**config.mk**
```make
export PLATFORM = ihp-sg13g2
export DESIGN_NAME = if_stage
export DESIGN_NICKNAME = d
export VERILOG_FILES = /design/src/rtl/if_stage.sv
export SDC_FILE = /design/constraint.sdc
export NUM_CORES = 1
export LEC_CHECK = 0
export BUFFER_PORTS_ARGS = -buffer_cell sg13g2_buf_2
export CAP_MARGIN = 20
export CORE_ASPECT_RATIO = 1.5
export CORE_MARGIN = 20
export CORE_UTILIZATION = 58
export CTS_BUF_LIST = sg13g2_buf_4
export DETAILED_ROUTE_END_ITERATION = 8
export PLACE_DENSITY = 0.91
export SYNTH_ARGS = -nofsm -noshare
export SYNTH_HDL_FRONTEND = slang
export SYNTH_SLANG_ARGS = --single-unit
```
**constraint.sdc**
```tcl
create_clock -name Clock -period 2.1 [get_ports Clock]
set_input_delay 0.105 -clock Clock [delete_from_list [all_inputs] [get_ports Clock]]
set_output_delay 0.105 -clock Clock [all_outputs]
set_load 0.01 [all_outputs]
```
**src/rtl/if_stage.sv**
```systemverilog
// Instruction fetch: PC register, IF/ID pipeline register and fetch counter.
// Optional backward-branch static prediction under IF_STATIC_PREDICT_EN.
module if_stage #(
  parameter logic [31:0] RESET_PC   = 32'h0000_0000,
  parameter int          IMEM_WORDS = 256
) (
  input  logic        Clock,
  input  logic        Reset_n,
  input  logic        Stall,
  input  logic        Flush,
  input  logic        Redirect_Valid,
  input  logic [31:0] Redirect_PC,
  output logic [31:0] Imem_Addr,
  input  logic [31:0] Imem_Rdata,
  output logic        IfId_Valid,
  output logic [31:0] IfId_Instr,
  output logic [31:0] IfId_PC4,
  output logic        IfId_PredTaken,
  output logic [31:0] Fetch_Count
);

  logic [31:0] pc;
  logic [31:0] pc4;
  logic [31:0] pc_next;
  logic [31:0] word_idx;
  logic        in_range;
  logic        squash;
  logic        take;
  logic        pred;
  logic [31:0] pred_target;

  assign Imem_Addr = pc;
  assign pc4       = pc + 32'd4;
  assign word_idx  = {2'b00, pc[31:2]};
  assign in_range  = word_idx < 32'(IMEM_WORDS);
  assign squash    = Redirect_Valid | Flush;
  assign take      = ~squash & ~Stall;

`ifdef IF_STATIC_PREDICT_EN
  logic is_br;
  logic [31:0] br_off;

  assign is_br = (Imem_Rdata[31:26] == 6'b000100)
              || (Imem_Rdata[31:26] == 6'b000101);
  assign pred  = is_br & Imem_Rdata[15] & in_range
               & ~Stall & ~Redirect_Valid;
  assign br_off = {{14{Imem_Rdata[15]}},
                   Imem_Rdata[15:0], 2'b00};
  assign pred_target = pc4 + br_off;
`else
  assign pred        = 1'b0;
  assign pred_target = pc4;
`endif

  // Next-PC select: redirect, then stall hold, then prediction, else PC+4.
  always_comb begin
    pc_next = pc4;
    if (Redirect_Valid)
      pc_next = Redirect_PC;
    else if (Stall)
      pc_next = pc;
    else if (pred)
      pc_next = pred_target;
  end

  // PC register; every load is forced word-aligned.
  always_ff @(posedge Clock or negedge Reset_n) begin
    if (!Reset_n)
      pc <= RESET_PC;
    else
      pc <= pc_next & 32'hFFFF_FFFC;
  end

  // IF/ID register: squash to a bubble, hold on stall, else capture.
  always_ff @(posedge Clock or negedge Reset_n) begin
    if (!Reset_n) begin
      IfId_Valid     <= 1'b0;
      IfId_Instr     <= 32'h0;
      IfId_PC4       <= 32'h0;
      IfId_PredTaken <= 1'b0;
    end else if (squash) begin
      IfId_Valid     <= 1'b0;
      IfId_Instr     <= 32'h0;
      IfId_PredTaken <= 1'b0;
    end else if (!Stall) begin
      IfId_Valid     <= in_range;
      IfId_Instr     <= in_range ? Imem_Rdata : 32'h0;
      IfId_PC4       <= pc4;
      IfId_PredTaken <= pred;
    end
  end

  // Count every edge that captures a valid instruction.
  always_ff @(posedge Clock or negedge Reset_n) begin
    if (!Reset_n)
      Fetch_Count <= 32'h0;
    else if (take && in_range)
      Fetch_Count <= Fetch_Count + 32'd1;
  end

endmodule

```
# == After elaboration in Yosys (flattened, before gate mapping) ==
# Index checks and enable logic that the tools add are counted.
# op_classes
addsub,2
magnitude_cmp,1
n_eq_ne,2
muxes,9
bitwise_logic,4
n_reduce_logical,2
# op_table
cell,count
32-bit two-way mux,5
"32-bit by 1-bit adder with 32-bit output, second input constant",1
"32-bit by 3-bit adder with 32-bit output, second input constant",1
"30-bit by 9-bit < comparator with 1-bit output, second input constant",1
1-bit two-way mux,4
"2-bit by 1-bit != test with 1-bit output, second input constant",2
1-bit inverter,2
2-bit AND reduction,1
1-bit AND,1
1-bit logical AND,1
1-bit OR,1
# word_totals
ff_bits,128
inputBits,69
output_inout_bits,130
wordCells,26

# == Logic depth before layout (Yosys ltp) ==
# depth
ltp_word,4
depth_mapped,9

# == Worst setup path before layout ==
# No wires, ideal clock.
# synth_timing
kind,reg2reg
from,"reg pc[10], in the netlist Imem_Addr[10]"
to,reg Fetch_Count[21]
setup_ns,0.124
t_arrival_ns,1.282
required_time_ns,1.976
slack_ns,0.694
stages_incl_launch_ff,8
synth_period_minus_slack_ns,1.406
cell_sequence,dfrbpq_1 buf_16 nor4_2 nand4_1 nor4_2 buf_2 nand4_1 xnor2_1
# synth_via
elab_chain_cells,2
# synth_rtl
element,line_no,rtl
from (decl),22,logic [31:0] pc;
from (signal assigned),71,pc <= pc_next & 32'hFFFF_FFFC;
30-bit by 9-bit < comparator with 1-bit output,35,assign in_range = word_idx < 32'(IMEM_WORDS);
1-bit logical AND,97,else if (take && in_range)
to (signal assigned),98,Fetch_Count <= Fetch_Count + 32'd1;
to (decl),19,output logic [31:0] Fetch_Count
# No other way between the ends.
# A chain may end at the register's enable or synchronous reset.

# == Worst setup path after layout ==
# layout_timing
from,"reg pc[25], in the netlist Imem_Addr[25]"
to,reg IfId_Instr[17]
# layout_via
elab_chain_cells,4
# layout_rtl
element,line_no,rtl
30-bit by 9-bit < comparator with 1-bit output,35,
32-bit two-way mux,87,IfId_Instr <= in_range ? Imem_Rdata : 32'h0;
32-bit two-way mux,85,end else if (!Stall) begin
32-bit two-way mux,81,end else if (squash) begin
to (signal assigned),87,
to (decl),16,"output logic [31:0] IfId_Instr,"
# No other way between the ends. The select of a mux whose other input is x is not followed.

==> run_results.csv <==
group,metric,value,unit
run_status,outcome,"complete, but fails checks",
run_status,violations,"max-fanout violations",
power_and_ir_drop,power_density,385,nW/um^2
critical_path,critical_path.startpoint,"Imem_Addr[25]",
synth,yosysUniqueCellTypes,32,
min_path,min_path_cells,3,
min_path,hp-start,"Flush",
floorplanning,ioPinCount,199,
detailed_routing,wl_metal3,12300,um
critical_path,critical_path_arrival,2.14,ns
placed_design,post-dp-hpwl,19800,um
critical_path,crit_type,"flop to flop",
synth,avgSynthCellArea,18.2,um^2
floorplanning,die-area,31800,um^2
detailed_routing,dr.pass1.iters,5,
clock_network,clock-sinks,125,
clock_network,clkLatencyLatePin,0.39,ns
timing,fin_crit_sh,0.896,
critical_path,r2r_end,"IfId_Instr[17]",
critical_path,cp_max_fo,8,
clock_network,cts-root-buf,"buf_4",
timing,setup_viol,0,
floorplanning,die_h,209,um
critical_path,max_stage_delay,0.38,ns
clock_network,cts_resized,0,
timing,rsz0062_at_grt,"false",
clock_network,cts_setup_buffers,0,
detailed_routing,via_per_inst,6.47,
detailed_routing,dr.first_iter.drc_count,569,
final_layout,synthToLayoutAreaGrowth,31.9,%
final_layout,multi_input_area,4120,um^2
synth,ys.flop_type,"dfrbpq_1",
critical_path,setup.worst_path.end_class,"flop",
detailed_routing,metal4RoutedLength,2070,um
critical_path,cp.required,2.36,ns
grt,grt_pass1_vias,5664,
clock_network,htreeDepth,5,
detailed_routing,wire_per_inst,32.2,um
timing,layout_setup_ws,0.219,ns
floorplanning,fp.coreArea,18200,um^2
power_and_ir_drop,switchingPower,0.00107,W
synth,seq_area_frac_synth,0.557,
clock_network,cts_max_path_buffers,3,
timing,drv_fanout,1,
critical_path,worstPathCellList,"nor4_1 > nand3_1 > nor2_2 > buf_1 > buf_1 > a22oi_1 > inv_1",
power_and_ir_drop,p_clk_frac,0.276,
critical_path,slowest_stage,"nand3_1",
detailed_routing,via_count,5995,
detailed_routing,ant_nets,0,
power_and_ir_drop,comb_power_share,0.097,
critical_path,critPathLaunchType,"flop",
grt,grt_max_degree,17,
floorplanning,die_w,152,um
final_layout,fillers,613,
critical_path,ff2ff_path_depth,7,
timing,final.setup.tns,0,ns
timing,timing.fmax,0.532,GHz
critical_path,cpMostUsedCell,"buf_1",
final_layout,fin_nets,995,
placed_design,pre_cts_ws,0.344,ns
power_and_ir_drop,switching_share,0.191,
placed_design,port_buffers,191,
timing,clock_skew,0.0187,ns
detailed_routing,wl_metal2,15500,um
floorplanning,row_count,43,
power_and_ir_drop,total_power,0.00559,W
timing,worst_pin_slew,0.445,ns
power_and_ir_drop,ir_drop,12.8,mV
timing,period_minus_slack,1.88,ns
final_layout,ff_latch_area,6120,um^2
timing,worst_hold_slack,0.0459,ns
detailed_routing,drc,0,
final_layout,antenna_cells,0,
run,maxCapViolCount,0,
power_and_ir_drop,seqPwrFrac,0.627,
power_and_ir_drop,p_leak,362,nW
final_layout,layout_common_cells,"buf_2, dfrbpq_1, nand2_1",
critical_path,r2r_setup_slack,0.22,ns
grt,grt_use_total,0.125,
clock_network,clk_pin_slew,0.04,ns
timing,hold_violations,0,
synth,synthesis.area,11000,um^2
critical_path,r2r-start,"Imem_Addr[25]",
synth,synth_cells,602,
clock_network,cts_tree,"built",
timing,report.final.slew_viol_count,0,
detailed_routing,wirelength,29800,um
power_and_ir_drop,p_int,0.00452,W
floorplanning,n_tap_cell,0,
clock_network,numCtsBuffers,49,
grt,grt_first_pass_wirelength,43800,um
synth,ys_ff_latch,125,
final_layout,final_common_cell,"buf_2",
placed_design,routabilityCongestion,0.632,
synth,ys_warn_count,1,
grt,overflow,0,
min_path,hp-class,"primary input to flop",
final_layout,layout-drive-gt1-share,0.275,
floorplanning,start_util,0.604,
timing,slew_headroom,0.822,
grt,antenna_found_initial,0,
min_path,holdPathEnd,"IfId_PC4[11]",
-- sequential cells by signal (all words and copies together) (netlist names) --
signal       flops
IfId_Instr      32
IfId_PC4        30
IfId_Valid       1
Imem_Addr       30
Fetch_Count     32
-- power by group through the flow --
stage,combinational (W),clock (W),sequential (W)
2_1_floorplan,0.000191,0,0.00353
3_3_place_gp,0.000433,0,0.00352
3_5_place_dp,0.000446,0,0.00353
4_1_cts,0.000524,0.00150,0.00350
5_1_grt,0.000585,0.00165,0.00351
6_report,0.000541,0.00154,0.00350
-- routing by layer --
metal | GRT usage | part of all wire | vias to the layer above
Metal5 | 0 | 0.00074 | -
Metal3 | 0.172 | 0.41 | 349
Metal2 | 0.348 | 0.52 | 2863
Metal4 | 0.00503 | 0.069 | 7
Metal1 | - | - | 2776
-- synthesized netlist by cell type, types with 4 or more instances --
master / instances / share of area
a22oi_1: 32 / 0.032
inv_1: 37 / 0.018
and4_1: 4 / 0.0053
nor4_2: 5 / 0.0099
nand2_1: 78 / 0.052
nand4_1: 18 / 0.018
buf_8: 4 / 0.0086
o21ai_1: 58 / 0.048
nand3_1: 22 / 0.018
nor4_1: 14 / 0.014
nor2_1: 13 / 0.0086
xor2_1: 15 / 0.020
nor3_1: 18 / 0.015
and2_1: 11 / 0.0091
buf_1: 38 / 0.025
and4_2: 4 / 0.0059
dfrbpq_1: 125 / 0.56
buf_2: 8 / 0.0066
and3_1: 5 / 0.0058
xnor2_1: 76 / 0.10
-- final cells by class --
cell class              count  area share
clock inverters             3     0.00113
tie cells                   5     0.00250
clock buffers              49      0.0491
repair buffers            323       0.227
flip-flops and latches    125       0.422
inverters                  37      0.0139
multi-input cells         385       0.284
-- kinds of logic after synthesis --
kind of cell	after synthesis	synth area share
AND/OR/NAND/NOR	201	0.171
flip-flops	125	0.557
AO/OA/AOI/OAI	91	0.0807
XOR/XNOR	91	0.120
buffers and inverters	91	0.0667
multiplexers	2	0.00330
other	1	0.000661
-- critical path, delay by kind of cell, from the launching register on --
family	cells	cell delay, ns
AO/OA/AOI/OAI	1	0.13
buffers and inverters	3	0.49
flip-flops	1	0.24
AND/OR/NAND/NOR	3	0.90
-- metrics by stage --
step	instances	util	cell area, um^2
after floorplan	606	-	11000
after global placement	810	0.699	12700
after detailed placement	810	0.699	12700
after CTS	926	0.796	14500
after global routing	927	0.797	14500
final	927	0.797	14500
-- how the worst max path moves through the flow --
stage                      end  slack [ns]  cells after the start
5_1_grt         IfId_Instr[17]         0.1                      7
4_1_cts         IfId_Instr[17]        0.27                      7
6_report        IfId_Instr[17]        0.22                      7
2_1_floorplan  Fetch_Count[21]        0.69                      7
3_5_place_dp    IfId_Instr[17]        0.34                      7
3_3_place_gp    IfId_Instr[17]        0.42                      7
-- what timing repair did --
action | CTS | global route
endpoints found under the hold margin | 64 | 1
hold buffers | 64 | 1
setup endpoints to repair | 0 | 0
Power figures use the tool's default switching activity.
